File: src/rtl/pipeline_pkg.sv
// Shared constants and helpers for the elastic pipeline slice.
package pipeline_pkg;

    // Default geometry of the project pipeline slice.
    localparam int PIPE_WIDTH = 32;
    localparam int PIPE_DEPTH = 5;

    // Width of the mask helper result. Callers slice it down to their data
    // width, so stage data widths up to this value are supported.
    localparam int MASK_W = 256;

    // One-hot mask applied by stage k; the bit index wraps at the data width
    // so pipelines deeper than they are wide keep working.
    function automatic logic [MASK_W-1:0] stage_mask(input int unsigned k,
                                                     input int unsigned width);
        return MASK_W'(1) << (k % width);
    endfunction

endpackage

File: src/rtl/pipeline_stage.sv
// One register slice of the elastic pipeline: a valid bit plus a data word.
// The stage ORs its constant mask into the data as it loads, standing in for
// real per-stage logic.
module pipeline_stage #(
    parameter int               WIDTH = 32,
    parameter logic [WIDTH-1:0] MASK  = '0
) (
    input  logic             clk,
    input  logic             reset,
    input  logic             i_load,
    input  logic             i_flush,
    input  logic             i_valid,
    input  logic [WIDTH-1:0] i_data,
    output logic             o_valid,
    output logic [WIDTH-1:0] o_data
);

    logic             r_valid;
    logic [WIDTH-1:0] r_data;

    // Flush drops the item but leaves data alone; a load with no upstream
    // item creates a bubble without disturbing the held data.
    always_ff @(posedge clk or posedge reset) begin
        if (reset) begin
            r_valid <= 1'b0;
            r_data  <= '0;
        end else if (i_flush) begin
            r_valid <= 1'b0;
        end else if (i_load) begin
            r_valid <= i_valid;
            if (i_valid) begin
                r_data <= i_data | MASK;
            end
        end
    end

    assign o_valid = r_valid;
    assign o_data  = r_data;

endmodule

File: src/rtl/elastic_pipeline.sv
// Elastic DEPTH-stage pipeline slice with ready/valid on both sides.
// Empty stages always accept, so bubbles collapse and a stalled consumer
// lets the pipeline fill completely before pushing back on the producer.
module elastic_pipeline
    import pipeline_pkg::*;
#(
    parameter int WIDTH = PIPE_WIDTH,
    parameter int DEPTH = PIPE_DEPTH,
    parameter int OCC_W = $clog2(DEPTH + 1)
) (
    input  logic             clk,
    input  logic             reset,
    input  logic [WIDTH-1:0] in_data,
    input  logic             in_valid,
    output logic             in_ready,
    input  logic             flush,
    output logic [WIDTH-1:0] out_data,
    output logic             out_valid,
    input  logic             out_ready,
    output logic [OCC_W-1:0] occupancy
);

    logic [DEPTH:0]   w_adv;
    logic [DEPTH-1:0] w_valid;
    logic [WIDTH-1:0] w_data [DEPTH];
    logic             w_accept;
    logic             w_out_hs;
    logic [OCC_W-1:0] r_occ;

    // Advance chain: a stage may move when it is empty or its successor moves.
    // Built back to front so the chain resolves in one pass.
    always_comb begin
        w_adv        = '0;
        w_adv[DEPTH] = out_ready;
        for (int k = DEPTH - 1; k >= 0; k--) begin
            w_adv[k] = !w_valid[k] || w_adv[k+1];
        end
    end

    assign in_ready = w_adv[0] && !flush;
    assign w_accept = in_valid && in_ready;
    assign w_out_hs = w_valid[DEPTH-1] && out_ready;

    generate
        for (genvar gi = 0; gi < DEPTH; gi++) begin : g_stage
            localparam logic [MASK_W-1:0] L_MASK =
                stage_mask(unsigned'(gi), unsigned'(WIDTH));

            logic             w_up_valid;
            logic [WIDTH-1:0] w_up_data;

            if (gi == 0) begin : g_head
                assign w_up_valid = w_accept;
                assign w_up_data  = in_data;
            end else begin : g_body
                assign w_up_valid = w_valid[gi-1];
                assign w_up_data  = w_data[gi-1];
            end

            pipeline_stage #(
                .WIDTH (WIDTH),
                .MASK  (L_MASK[WIDTH-1:0])
            ) u_stage (
                .clk     (clk),
                .reset   (reset),
                .i_load  (w_adv[gi]),
                .i_flush (flush),
                .i_valid (w_up_valid),
                .i_data  (w_up_data),
                .o_valid (w_valid[gi]),
                .o_data  (w_data[gi])
            );
        end
    endgenerate

    // Occupancy tracks accepts minus deliveries; a flush empties everything,
    // including any item the consumer takes in that same cycle.
    always_ff @(posedge clk or posedge reset) begin
        if (reset) begin
            r_occ <= '0;
        end else if (flush) begin
            r_occ <= '0;
        end else if (w_accept && !w_out_hs) begin
            r_occ <= r_occ + OCC_W'(1);
        end else if (!w_accept && w_out_hs) begin
            r_occ <= r_occ - OCC_W'(1);
        end
    end

    // The counter is a cheap mirror of the valid bits; keep them in lock-step.
    a_occ_matches_valid : assert property (
        @(posedge clk) disable iff (reset)
        r_occ == OCC_W'($countones(w_valid))
    );

    assign out_data  = w_data[DEPTH-1];
    assign out_valid = w_valid[DEPTH-1];
    assign occupancy = r_occ;

endmodule
File: config.mk
export PLATFORM = asap7
export DESIGN_NAME = elastic_pipeline
export DESIGN_NICKNAME = d
export VERILOG_FILES = /design/src/rtl/pipeline_pkg.sv /design/src/rtl/pipeline_stage.sv /design/src/rtl/elastic_pipeline.sv
export SDC_FILE = /design/constraint.sdc
export NUM_CORES = 1
export LEC_CHECK = 0
export ABC_CLOCK_PERIOD_IN_PS = 465
export BUFFER_PORTS_ARGS = -buffer_cell BUFx4_ASAP7_75t_R
export CAP_MARGIN = 20
export CORE_MARGIN = 1
export CORE_UTILIZATION = 46
export CORNER = TC
export CTS_CLUSTER_SIZE = 20
export DETAILED_ROUTE_END_ITERATION = 8
export PLACE_DENSITY = 0.71
export SLEW_MARGIN = 20
export SYNTH_ARGS = -nofsm -noshare
export SYNTH_HDL_FRONTEND = slang
export SYNTH_SLANG_ARGS = --single-unit
File: constraint.sdc
# times in ps, capacitances in fF
create_clock -name clk -period 465 [get_ports clk]
set_clock_uncertainty 5 [all_clocks]
set_input_delay 69.75 -clock clk [delete_from_list [all_inputs] [get_ports clk]]
set_output_delay 69.75 -clock clk [all_outputs]
set_load 3 [all_outputs]
File: asap7_excerpts/config.mk
# Some lines of asap7/config.mk
# The design's config.mk overrides what is set with ?=.
export DONT_USE_CELLS          = *x1p*_ASAP7* *xp*_ASAP7*
export DONT_USE_CELLS          += SDF* ICG*
export PLACE_DENSITY ?= 0.60
export MIN_ROUTING_LAYER       ?= M2
export MIN_CLK_ROUTING_LAYER   ?= M4
export MAX_ROUTING_LAYER       ?= M7
File: asap7_excerpts/tech.lef
# Some lines of asap7/lef/asap7_tech_1x_201209.lef
LAYER M2
  TYPE ROUTING ;
  DIRECTION HORIZONTAL ;
  WIDTH 0.018 ;
  PITCH 0.045 0.036 ;
END M2
LAYER M3
  TYPE ROUTING ;
  DIRECTION VERTICAL ;
  PITCH 0.036 ;
  WIDTH 0.018 ;
END M3
LAYER M4
  TYPE ROUTING ;
  DIRECTION HORIZONTAL ;
  PITCH 0.048 ;
  WIDTH 0.024 ;
END M4
LAYER M5
  TYPE ROUTING ;
  DIRECTION VERTICAL ;
  PITCH 0.048 ;
  WIDTH 0.024 ;
END M5
LAYER M6
  TYPE ROUTING ;
  DIRECTION HORIZONTAL ;
  PITCH 0.064 ;
  WIDTH 0.032 ;
END M6
LAYER M7
  TYPE ROUTING ;
  DIRECTION VERTICAL ;
  PITCH 0.064 ;
  WIDTH 0.032 ;
  TYPE ROUTING ;
  DIRECTION VERTICAL ;
END M7
# Some lines of asap7/lef/asap7sc7p5t_28_R_1x_220121a.lef
SITE asap7sc7p5t
  CLASS CORE ;
  SIZE 0.054 BY 0.270 ;
END asap7sc7p5t
File: asap7_excerpts/setRC.tcl
# Some lines of asap7/setRC.tcl
# Resistance in kohm and capacitance in fF, per um of wire. Final timing uses extracted values instead.
set_layer_rc -layer M2 -resistance 4.62311E-02 -capacitance 1.84542E-01
set_layer_rc -layer M3 -resistance 3.63251E-02 -capacitance 1.53955E-01
set_layer_rc -layer M4 -resistance 2.03083E-02 -capacitance 1.89434E-01
set_layer_rc -layer M5 -resistance 1.93005E-02 -capacitance 1.71593E-01
set_layer_rc -layer M6 -resistance 1.18619E-02 -capacitance 1.76146E-01
set_layer_rc -layer M7 -resistance 1.25311E-02 -capacitance 1.47030E-01
set_wire_rc -signal -resistance 3.23151E-02 -capacitance 1.73323E-01
set_wire_rc -clock -resistance 5.13971E-02 -capacitance 1.44549E-01
File: asap7_excerpts/cells.lib
/* Excerpt of the cell library that the flow read, with its values unchanged. Cells: for some kinds
   of gate, the type with the most total area after synthesis of the first run. Some cells of the
   worst setup path after synthesis of the first run are included. Some of that path's arcs have
   their delay table, in full. All files have the units and conditions of the first. Everything else
   is left out. */
/* asap7/lib/NLDM/asap7sc7p5t_AO_RVT_TT_nldm_211120.lib.gz */
library (asap7sc7p5t_AO_RVT_TT_nldm_211120) {
  delay_model : table_lookup;
  capacitive_load_unit (1,ff);
  leakage_power_unit : "1pW";
  time_unit : "1ps";
  voltage_unit : "1V";
  nom_temperature : 25;
  nom_voltage : 0.7;
  operating_conditions (PVT_0P7V_25C) {
    process : 1;
    temperature : 25;
    voltage : 0.7;
  }
  cell (AOI21x1_ASAP7_75t_R) {
    area : 0.11664;
    leakage_power () {
      value : 126.959;
    }
    pin (Y) {
      direction : output;
      function : "(!A1 * !B) + (!A2 * !B)";
    }
    pin (A1) {
      direction : input;
      capacitance : 1.11252;
    }
    pin (A2) {
      direction : input;
      capacitance : 0.963289;
    }
    pin (B) {
      direction : input;
      capacitance : 1.13437;
    }
  }
}
/* asap7/lib/NLDM/asap7sc7p5t_INVBUF_RVT_TT_nldm_220122.lib.gz */
library (asap7sc7p5t_INVBUF_RVT_TT_nldm_211120) {
  lu_table_template (delay_template_7x7_x1) {
    variable_1 : input_net_transition;
    variable_2 : total_output_net_capacitance;
  }
  cell (BUFx6f_ASAP7_75t_R) {
    area : 0.1458;
    pin (Y) {
      direction : output;
      function : "A";
      timing () {
        related_pin : "A";
        timing_sense : positive_unate;
        timing_type : combinational;
        cell_rise (delay_template_7x7_x1) {
          index_1 ("5, 10, 20, 40, 80, 160, 320");
          index_2 ("2.88, 5.76, 11.52, 23.04, 46.08, 92.16, 184.32");
          values ( \
            "14.6889, 17.1104, 21.3629, 29.3102, 44.8283, 75.684, 137.297", \
            "16.4199, 18.8364, 23.095, 31.0416, 46.5694, 77.4367, 139.047", \
            "19.7255, 22.1322, 26.3731, 34.3126, 49.7557, 80.5637, 142.182", \
            "24.7103, 27.1907, 31.4782, 39.4574, 54.9336, 85.8037, 147.427", \
            "31.5073, 34.1041, 38.4662, 46.4557, 61.9693, 92.7839, 154.335", \
            "40.4254, 43.3018, 47.886, 55.9021, 71.342, 102.21, 164.215", \
            "51.7087, 55.0676, 60.1395, 68.4044, 83.7605, 114.497, 176.085" \
          );
        }
      }
    }
    pin (A) {
      direction : input;
      capacitance : 1.20287;
    }
  }
}
/* asap7/lib/NLDM/asap7sc7p5t_OA_RVT_TT_nldm_211120.lib.gz */
library (asap7sc7p5t_OA_RVT_TT_nldm_211120) {
  lu_table_template (delay_template_7x7_x1) {
    variable_1 : input_net_transition;
    variable_2 : total_output_net_capacitance;
  }
  cell (OAI21x1_ASAP7_75t_R) {
    area : 0.11664;
    pin (Y) {
      direction : output;
      function : "(!A1 * !A2) + (!B)";
      timing () {
        related_pin : "A1";
        timing_sense : negative_unate;
        timing_type : combinational;
        cell_rise (delay_template_7x7_x1) {
          index_1 ("5, 10, 20, 40, 80, 160, 320");
          index_2 ("0.72, 1.44, 2.88, 5.76, 11.52, 23.04, 46.08");
          values ( \
            "10.3316, 13.1814, 18.8372, 30.0249, 52.3277, 96.8692, 185.869", \
            "11.8486, 14.727, 20.4185, 31.5702, 53.9106, 98.4307, 187.404", \
            "14.9952, 18.023, 23.7343, 34.8714, 57.1136, 101.681, 190.586", \
            "19.4931, 23.4895, 30.292, 41.7025, 63.7443, 108.134, 197.146", \
            "25.6414, 30.8957, 39.9554, 54.438, 77.4349, 121.961, 210.727", \
            "34.0132, 41.0289, 53.0984, 72.1754, 102.44, 149.52, 238.686", \
            "46.4748, 55.475, 71.1027, 96.6761, 136.315, 198.535, 293.891" \
          );
        }
      }
    }
    pin (A1) {
      direction : input;
      capacitance : 1.1124;
    }
    pin (A2) {
      direction : input;
      capacitance : 0.952497;
    }
    pin (B) {
      direction : input;
      capacitance : 1.25069;
    }
  }
}
/* asap7/lib/NLDM/asap7sc7p5t_SEQ_RVT_TT_nldm_220123.lib */
library (asap7sc7p5t_SEQ_RVT_TT_nldm_220123) {
  cell (DFFASRHQNx1_ASAP7_75t_R) {
    area : 0.37908;
    leakage_power () {
      value : 288.555;
    }
    pin (QN) {
      direction : output;
      function : "IQN";
    }
    pin (CLK) {
      direction : input;
      capacitance : 0.462899;
    }
    pin (D) {
      direction : input;
      capacitance : 0.561679;
    }
    pin (RESETN) {
      direction : input;
      capacitance : 0.73979;
    }
    pin (SETN) {
      direction : input;
      capacitance : 1.07945;
    }
    ff (IQN,IQNN) {
      clear : "!SETN";
      clocked_on : "CLK";
      next_state : "!D";
      preset : "!RESETN";
    }
  }
}
/* asap7/lib/NLDM/asap7sc7p5t_SIMPLE_RVT_TT_nldm_211120.lib.gz */
library (asap7sc7p5t_SIMPLE_RVT_TT_nldm_211120) {
  cell (AND3x1_ASAP7_75t_R) {
    area : 0.08748;
    leakage_power () {
      value : 100.76;
    }
    pin (Y) {
      direction : output;
      function : "(A * B * C)";
    }
    pin (A) {
      direction : input;
      capacitance : 0.589755;
    }
    pin (B) {
      direction : input;
      capacitance : 0.553015;
    }
    pin (C) {
      direction : input;
      capacitance : 0.55229;
    }
  }
}
# [Word level (Yosys, flattened, before mapping)]
# Cells that the tools add are included.
[word_totals] reg_bits=168 latch_bits=0 ramBits=0 romBits=0 in_bits=37 out_inout_bits=37 wordCells=56 memories=0
[classes] addsub=2 n_mul=0 div_mod_pow=0 magnitude_cmp=0 n_eq_ne=0 shift=0 n_mux=13 bitwise=1 reduce_logical=29
[op_table] cell="AND reduction 3 bit" count=5
[op_table] cell="2-to-1 mux 1 bit" count=10
[op_table] cell="nonzero test 2 bit" count=5
[op_table] cell="2-to-1 mux 3 bit" count=3
[op_table] cell="logical NOT 1 bit" count=8
[op_table] cell="logical AND 1 bit" count=5
[op_table] cell="logical OR 1 bit" count=5
[op_table] cell="adder 3 x 1 -> 3 bit (second input constant)" count=1
[op_table] cell="nonzero test 3 bit" count=1
[op_table] cell="subtractor 3 x 1 -> 3 bit (second input constant)" count=1
[op_table] cell="inverter 1 bit" count=1

# [Logic depth before layout (Yosys ltp)]
# Gate-level depths: netlist of the first run.
[depth] depth_word=13 ltp_mapped=7 ltp_nobuf=5

# [By module]
# A second synthesis of the first run with hierarchy kept.
[hier_totals] hier_cells=772 hier_area_um2=112.733
[modules_own_cells] module="pipeline_stage" n_inst=5 cells_per_inst=144 area_each_um2=21.447 seq_area_each_um2=12.510
[modules_own_cells] module="elastic_pipeline" n_inst=1 cells_per_inst=52 area_each_um2=5.497 seq_area_each_um2=1.137

# [Worst setup path after synthesis of the first run]
# Ideal clock, no wire load.
[synth_path] kind="reg2reg" start="register g_stage[3].u_stage.r_valid" end="register g_stage[0].u_stage.r_data[10]" setup_ps=18.8 arrival_time_ps=248.4 required_time_ps=441.2 setup_slack_ps=192.8 path_stages_with_launch=7 n_path_buf=2 period_less_slack_ps=272.2 cell_sequence="DFFASRHQNx1 > OR4x2 > OAI21x1 > OR2x2 > BUFx12f > BUFx6f > OA21x2"
[synth_via] elab_chain_len=8
[synth_lines] element="start: declaration" line_no="pipeline_stage.sv:18" rtl="logic r_valid;"
[synth_lines] element="start signal: assignment" line_no="pipeline_stage.sv:30" rtl="r_valid <= i_valid;"
[synth_lines] element="logical NOT 1 bit *" line_no="elastic_pipeline.sv:36" rtl="w_adv[k] = !w_valid[k] || w_adv[k+1];"
[synth_lines] element="logical OR 1 bit * (4 in a row)" line_no="elastic_pipeline.sv:36"
[synth_lines] element="logical AND 1 bit" line_no="elastic_pipeline.sv:40" rtl="assign in_ready = w_adv[0] && !flush;"
[synth_lines] element="logical AND 1 bit" line_no="elastic_pipeline.sv:41" rtl="assign w_accept = in_valid && in_ready;"
[synth_lines] element="AND reduction 3 bit (no source line) *"
[synth_lines] element="end signal: assignment" line_no="pipeline_stage.sv:32" rtl="r_data <= i_data | MASK;"
[synth_lines] element="end: declaration" line_no="pipeline_stage.sv:19" rtl="logic [WIDTH-1:0] r_data;"
# Every way passes the cells marked *; elsewhere a longest branch is shown, timed or not.
# A chain may end at the register's enable or synchronous reset.

# [Final worst setup path of the first run]
[layout_path] start="register g_stage[3].u_stage.r_valid" end="output port in_ready"
[layout_via] elab_chain_len=6
[layout_lines] element="logical NOT 1 bit" line_no="elastic_pipeline.sv:36"
[layout_lines] element="logical OR 1 bit (4 in a row)" line_no="elastic_pipeline.sv:36"
[layout_lines] element="logical AND 1 bit" line_no="elastic_pipeline.sv:40"
[layout_lines] element="end: declaration" line_no="elastic_pipeline.sv:15" rtl="output logic in_ready,"
# No other way between the ends.

# [Use of the excerpt's cells after synthesis of the first run]
[synth_cell_usage] cell_type="DFFASRHQNx1" count=158 area_um2=59.895
[synth_cell_usage] cell_type="AOI21x1" count=116 area_um2=13.530
[synth_cell_usage] cell_type="AND3x1" count=60 area_um2=5.249
[synth_cell_usage] cell_type="BUFx6f" count=3 area_um2=0.437
[synth_cell_usage] cell_type="OAI21x1" count=3 area_um2=0.350
[synth_cell_usage] cell_type="types not in the excerpt (18)" count=231 area_um2=19.596
[synth_cell_usage] cell_type="all cells" count=571 area_um2=99.057

# [Worst setup path after synthesis of the first run, arc by arc]
# Ideal clock, no wire load.
[synth_path_start] kind="reg2reg" launch_clock_arrival_ps=0.0
[synth_arcs] cell_type="DFFASRHQNx1" arc="CLK->QN" edge_in_out="rise->fall" input_slew_ps=0.0 load_cap_fF=3.30 arc_delay_ps=67.4 out_arrival_ps=67.4
[synth_arcs] cell_type="OR4x2" arc="A->Y" edge_in_out="fall->fall" input_slew_ps=40.8 load_cap_fF=4.79 arc_delay_ps=59.1 out_arrival_ps=126.5
[synth_arcs] cell_type="OAI21x1" arc="A1->Y" edge_in_out="fall->rise" input_slew_ps=29.3 load_cap_fF=3.09 arc_delay_ps=27.6 out_arrival_ps=154.1
[synth_arcs] cell_type="OR2x2" arc="B->Y" edge_in_out="rise->rise" input_slew_ps=37.1 load_cap_fF=2.34 arc_delay_ps=29.9 out_arrival_ps=183.9
[synth_arcs] cell_type="BUFx12f" arc="A->Y" edge_in_out="rise->rise" input_slew_ps=15.4 load_cap_fF=14.38 arc_delay_ps=22.4 out_arrival_ps=206.3
[synth_arcs] cell_type="BUFx6f" arc="A->Y" edge_in_out="rise->rise" input_slew_ps=16.3 load_cap_fF=6.24 arc_delay_ps=21.3 out_arrival_ps=227.6
[synth_arcs] cell_type="OA21x2" arc="A2->Y" edge_in_out="rise->rise" input_slew_ps=13.6 load_cap_fF=0.56 arc_delay_ps=20.8 out_arrival_ps=248.4
[synth_capture] arrival_time_ps=248.4 required_time_ps=441.2 setup_slack_ps=192.8

==> results of run 1 <==
==> final cells by class <==
class,instances,area share
Multi-Input combinational cell,330,0.281
Tie cell,158,0.0583
Clock buffer,25,0.0381
Sequential cell,158,0.505
Inverter,44,0.0166
Timing Repair Buffer,79,0.0692
Clock inverter,7,0.00517
Tap cell,108,0.0266
==> how the worst max path moves through the flow <==
stage | from | endpoint | slack (ps)
final | g_stage[3].u_stage.o_valid | in_ready | 106
after floorplan | reset | g_stage[0].u_stage.o_data[0] | 184
after global routing | g_stage[3].u_stage.o_valid | in_ready | 95
after global placement | out_ready | g_stage[2].u_stage.o_data[18] | 127
after detailed placement | out_ready | g_stage[2].u_stage.o_data[18] | 124
after CTS | g_stage[3].u_stage.o_valid | in_ready | 105
==> flip-flops by register name, indices dropped and copies added (netlist names) <==
name and flops:
g_stage.u_stage.o_data 150, occupancy 3, g_stage.u_stage.o_valid 5
==> cell families after synthesis <==
| family | after synthesis | synth area share |
|---|---|---|
| simple gates | 168 | 0.149 |
| buf+inv | 82 | 0.0593 |
| xor+xnor | 4 | 0.00648 |
| other cells | 1 | 0.000442 |
| flops | 158 | 0.605 |
| compound gates | 158 | 0.180 |
==> power by group <==
part / leakage, nW / switching, mW / total (mW) / internal [mW]
sequential: 31.1 / 0.0457 / 0.489 / 0.443
clock: 7.28 / 0.148 / 0.350 / 0.202
combinational: 53.1 / 0.0597 / 0.119 / 0.0591
total: 91.5 / 0.253 / 0.958 / 0.705
==> metal layers <==
layer / part of all wire / track usage / wire length (um) / vias up
M7: 0 / 0 / 0 / -
M6: 0 / 0 / 0 / 0
M5: 0.030 / 0.0199 / 42 / 0
M4: 0.064 / 0.0216 / 90 / 44
M3: 0.48 / 0.119 / 672 / 198
M2: 0.43 / 0.165 / 599 / 3111
M1: - / - / - / 2146
==> per-stage QoR <==
step / hold WS [ps] / utilization / power, mW
finish: 8.71 / 0.555 / 0.958
CTS: 5.69 / 0.555 / 0.963
floorplan: 48.0 / - / 0.589
detailed placement: 50.2 / 0.531 / 0.617
global route: 4.77 / 0.555 / 0.986
global placement: 50.1 / 0.531 / 0.613
==> worst max-delay path: cells and delay by family, from the launching register on <==
family | cells | cell delay (ps)
flip-flops | 1 | 74
buffers and inverters | 1 | 30
AND/OR/NAND/NOR | 3 | 96
==> placed cells by master (no fill, tap or decap), drive strengths merged <==
master and count:
OAI21 3, DFFASRHQN 158, INV 51, AO21 4, NAND2 36, AND3 60
OR2 3, OA211 1, BUF 104, OA21 33, AND2 58, OR4 2
NOR2 6, OA33 1, OR3 3, TIEHI 158, XNOR2 4, AOI21 116
==> reports/results.txt, run 1 <==
# setup viols final: 0
Layout Cell Area excl Fill: 118 um2
Total Nets Final: 825
Top cell type's share of synthesized area: 0.605
Die ar.: 278 um2
Area growth, synth to finish: 19.6%
Slew @ Worst Pin: 222 ps
Starting DRT DRC Count: 179
CP arrival: 284 ps
Area of the multi-input gates: 33.2 um2
Core area: 213 um2
Antenna viol nets, final: 0
Largest net degree at the start of global routing: 82
Number of distinct library cells after synthesis: 23
Slew Limit Headroom: 0.306
Sequential fraction of the synthesis area: 0.605
Num CTS Buffers: 17
Min-delay worst type: in -> reg
Asr flop ratio synth: 1.00
DRC errors left: 0
Crit path max fanout: 6
PostCTS Resize Cnt: 0
Synth warn: 1
Total grt overflow: 0
Syn_area_per_cell: 0.173 um2
Final slew viol count: 0
CTS Hold Bufs: 0
Peak VDD IR: 3040 uV
H-tree level count: 4
Hold depth: 2
Cell breakdown of the critical path: OR4x2 > NOR2x1 > NOR2x1 > BUFx4
Reg clk slew, reported paths: 15 ps
Total Routing Usage GR: 0.0656
Post-placement cell count: 877
RSZ-0062 raised after global routing: false
WHS Endpoint: g_stage[4].u_stage.o_valid
Pwr dens: 8080 nW/um2
Vias: 5499
R2R Setup Slk: 133 ps
Starting Density: 0.464
Total negative setup slack: 0 ps
Placed inst area: 113 um2
Wire length of the first global-routing pass: 2.50 mm
IO Pins: 74
Lkg Pwr: 91.5 nW
N_diodes: 0
Top FF cell, synth: DFFASRHQNx1
Max Cap Viol: 0
Detailed placer's ending HPWL: 1.04 mm
DIE WIDTH: 16.7 um
Routed WL: 1.40 mm
Reg-to-reg endpoint: g_stage[0].u_stage.o_data[15]
FP Rows: 54
Slowest Stage Delay on Critical Path: 74 ps
#FFs+latches synth: 158
Share of layout cells above drive strength 1: 0.266
Clk buf depth: 2
TritonCTS clock tree: built
Post-Layout Cell Count: 909
Top cells by area, synth: DFFASRHQNx1, AOI21x1, AND3x1
Drt first pass iters: 3
Vias per inst: 6.05
Slowest CP cell: DFFASRHQNx1
Top-count cell post-synth: DFFASRHQNx1
Fmax: 2.79 GHz
Final hold vios: 0
Die Y: 16.7 um
Reg-to-reg startpoint: g_stage[3].u_stage.o_valid
DR WL/cell: 1.54 um
Port-buffer cells: 68
Worst slack at placement: 124 ps
Fillers: 1051
WP data required: 390 ps
Worst-Skew Late Latency: 83 ps
Reg2Reg Depth: 5
Worst setup SP type: register
Most instantiated cells after synthesis: DFFASRHQNx1, AOI21x1, AND3x1
CP dominant cell by count: NOR2x1
Register area: 59.9 um2
Post-layout minimum cycle time: 359 ps
Post-CTS Setup Inserts: 0
Status: complete, no violations
Kind of critical path: reg -> out
Number of global-route vias before repair: 5192
Post-Synthesis Cells: 571
Cell area after technology mapping: 99.1 um2
Crit. End Element: output pin
GPL Wtd Cong: 0.554
Hold_sp: flush
Root Buffer: BUFx4
Synth area leader: DFFASRHQNx1
Crit share post-route: 0.771
TritonCTS Sinks: 158
Final worst slack: 106 ps
Power figures use the tool's default switching activity.
==> run 2: changes to the inputs <==
--- a/config.mk
+++ b/config.mk
@@ -5,7 +5,8 @@
 export SDC_FILE = /design/constraint.sdc
 export NUM_CORES = 1
 export LEC_CHECK = 0
-export ABC_CLOCK_PERIOD_IN_PS = 465
+export ABC_AREA = 1
+export ABC_CLOCK_PERIOD_IN_PS = 371
 export BUFFER_PORTS_ARGS = -buffer_cell BUFx4_ASAP7_75t_R
 export CAP_MARGIN = 20
 export CORE_MARGIN = 1
@@ -13,7 +14,7 @@
 export CORNER = TC
 export CTS_CLUSTER_SIZE = 20
 export DETAILED_ROUTE_END_ITERATION = 8
-export PLACE_DENSITY = 0.71
+export PLACE_DENSITY = 0.68
 export SLEW_MARGIN = 20
 export SYNTH_ARGS = -nofsm -noshare
 export SYNTH_HDL_FRONTEND = slang
==> constraint.sdc (replaced) <==
# times in ps, capacitances in fF
create_clock -name clk -period 371 [get_ports clk]
set_clock_uncertainty 5 [all_clocks]
set_input_delay 55.65 -clock clk [delete_from_list [all_inputs] [get_ports clk]]
set_output_delay 55.65 -clock clk [all_outputs]
set_load 3 [all_outputs]
==> reports/results.txt, run 2 <==
Status: complete, no violations
Kind of critical path: reg -> out
Reg clk slew, reported paths: 15 ps
Placed inst area: 113 um2
Detailed placer's ending HPWL: 992 um
DIE WIDTH: 16.7 um
WP data required: 310 ps
Routed WL: 1.44 mm
Synth warn: 1
H-tree level count: 4
Starting Density: 0.463
Post-layout minimum cycle time: 332 ps
Slew Limit Headroom: 0.588
Reg2Reg Depth: 7
Vias: 5616
Top FF cell, synth: DFFASRHQNx1
Crit. End Element: output pin
Max Cap Viol: 0
Area growth, synth to finish: 22.2%
CTS Hold Bufs: 27
Final slew viol count: 0
PostCTS Resize Cnt: 0
Critical Path Source: g_stage[3].u_stage.o_valid
TritonCTS clock tree: built
Total negative setup slack: 0 ps
Area of the multi-input gates: 31.4 um2
Core area: 213 um2
Wire length of the first global-routing pass: 2.49 mm
R2R Setup Slk: 79 ps
CP arrival: 272 ps
Synth area leader: DFFASRHQNx1
Top cells by area, synth: DFFASRHQNx1, AO21x1, NOR2x1
DRC errors left: 0
Top-count cell post-synth: DFFASRHQNx1
Util after Layout: 0.567
Root Buffer: BUFx4
Vias per inst: 5.78
Asr flop ratio synth: 1.00
Top cell type's share of synthesized area: 0.606
Starting DRT DRC Count: 176
Reg-to-reg startpoint: g_stage[3].u_stage.o_valid
IO Pins: 74
WHS Endpoint: g_stage[0].u_stage.o_data[30]
GPL Wtd Cong: 0.537
Total Nets Final: 888
Share of layout cells above drive strength 1: 0.220
Drt first pass iters: 4
Post-CTS Setup Inserts: 0
Layout Cell Area excl Fill: 121 um2
Most frequent cells in the layout: DFFASRHQNx1, TIEHIx1, AO21x1
Number of distinct library cells after synthesis: 27
Worst-Skew Late Latency: 83 ps
Cell area after technology mapping: 98.9 um2
Largest net degree at the start of global routing: 159
Reg-to-reg endpoint: g_stage[0].u_stage.o_data[17]
Crit share post-route: 0.896
Slew @ Worst Pin: 132 ps
Fmax: 3.01 GHz
Worst setup SP type: register
Die Y: 16.7 um
Number of global-route vias before repair: 5245
Min-delay worst type: in -> reg
RSZ-0062 raised after global routing: false
Crit path max fanout: 3
Num CTS Buffers: 17
Most instantiated cells after synthesis: DFFASRHQNx1, AO21x1, NOR2x1
# setup viols final: 0
N_diodes: 0
Syn_area_per_cell: 0.164 um2
Fillers: 1120
DR WL/cell: 1.48 um
Total grt overflow: 0
Clk buf depth: 2
Port-buffer cells: 68
Final hold vios: 0
Total Routing Usage GR: 0.0672
Hold depth: 3
TritonCTS Sinks: 158
Register area: 59.9 um2
#FFs+latches synth: 158
Hold_sp: in_data[30]
Pwr dens: 11600 nW/um2
FP Rows: 54
Antenna viol nets, final: 0
Max reg flops: 150
Hold_ws: 11.2 ps
Post-Synthesis Cells: 604
Peak VDD IR: 3800 uV
Sequential fraction of the synthesis area: 0.606
Lkg Pwr: 76.7 nW
Die ar.: 278 um2
-- run 2: routing by layer --
layer / routed length, um / vias to the layer above / track usage
M6: 0 / 0 / 0
M5: 43 / 0 / 0.0250
M2: 631 / 3095 / 0.169
M1: - / 2237 / -
M7: 0 / - / 0
M3: 666 / 234 / 0.119
M4: 95 / 50 / 0.0213
-- run 2: worst max path at each step --
stage                                         end
detailed placement  g_stage[0].u_stage.o_data[19]
global placement    g_stage[0].u_stage.o_data[22]
global route                             in_ready
finish                                   in_ready
floorplan                            occupancy[0]
CTS                                      in_ready
-- run 2: power breakdown --
group / total (mW) / internal (mW) / switching, mW
combinational: 0.320 / 0.165 / 0.154
sequential: 0.636 / 0.572 / 0.0637
clock: 0.448 / 0.262 / 0.186
-- run 2: through the flow --
| stage | power (mW) | setup slack [ps] | std cells |
|---|---|---|---|
| after floorplan | 0.881 | 102 | 761 |
| after detailed placement | 0.961 | 83.3 | 911 |
| final | 1.40 | 38.7 | 972 |
| after global routing | 1.45 | 23.4 | 972 |
| after global placement | 0.955 | 86.7 | 911 |
| after CTS | 1.41 | 33.0 | 970 |
-- run 2: cells by family (layout without fill, tap and decap cells) --
family	Yosys count	count (layout)	synth area share
AND/OR/NAND/NOR	143	143	0.135
XOR/XNOR	2	2	0.00324
flip-flops	158	158	0.606
adder cells (fa/ha/maj)	1	1	0.00133
buffers and inverters	114	217	0.0759
other	1	158	0.000442
AO/OA/AOI/OAI	185	185	0.178
-- run 2: layout make-up --
class,count,area share
sequential,158,0.495
multi-input combinational,331,0.260
timing repair buffer,107,0.0885
tie,158,0.0572
clock buffer,25,0.0385
inverter,78,0.0294
tap,108,0.0261
clock inverter,7,0.00482
-- run 2: critical path, cell delays in order, from the launching register on --
cell,delay [ps]
DFFASRHQNx1,80
NOR3x2,24
NAND3x2,14
OAI21x1,27
INVx1,13
BUFx4,30
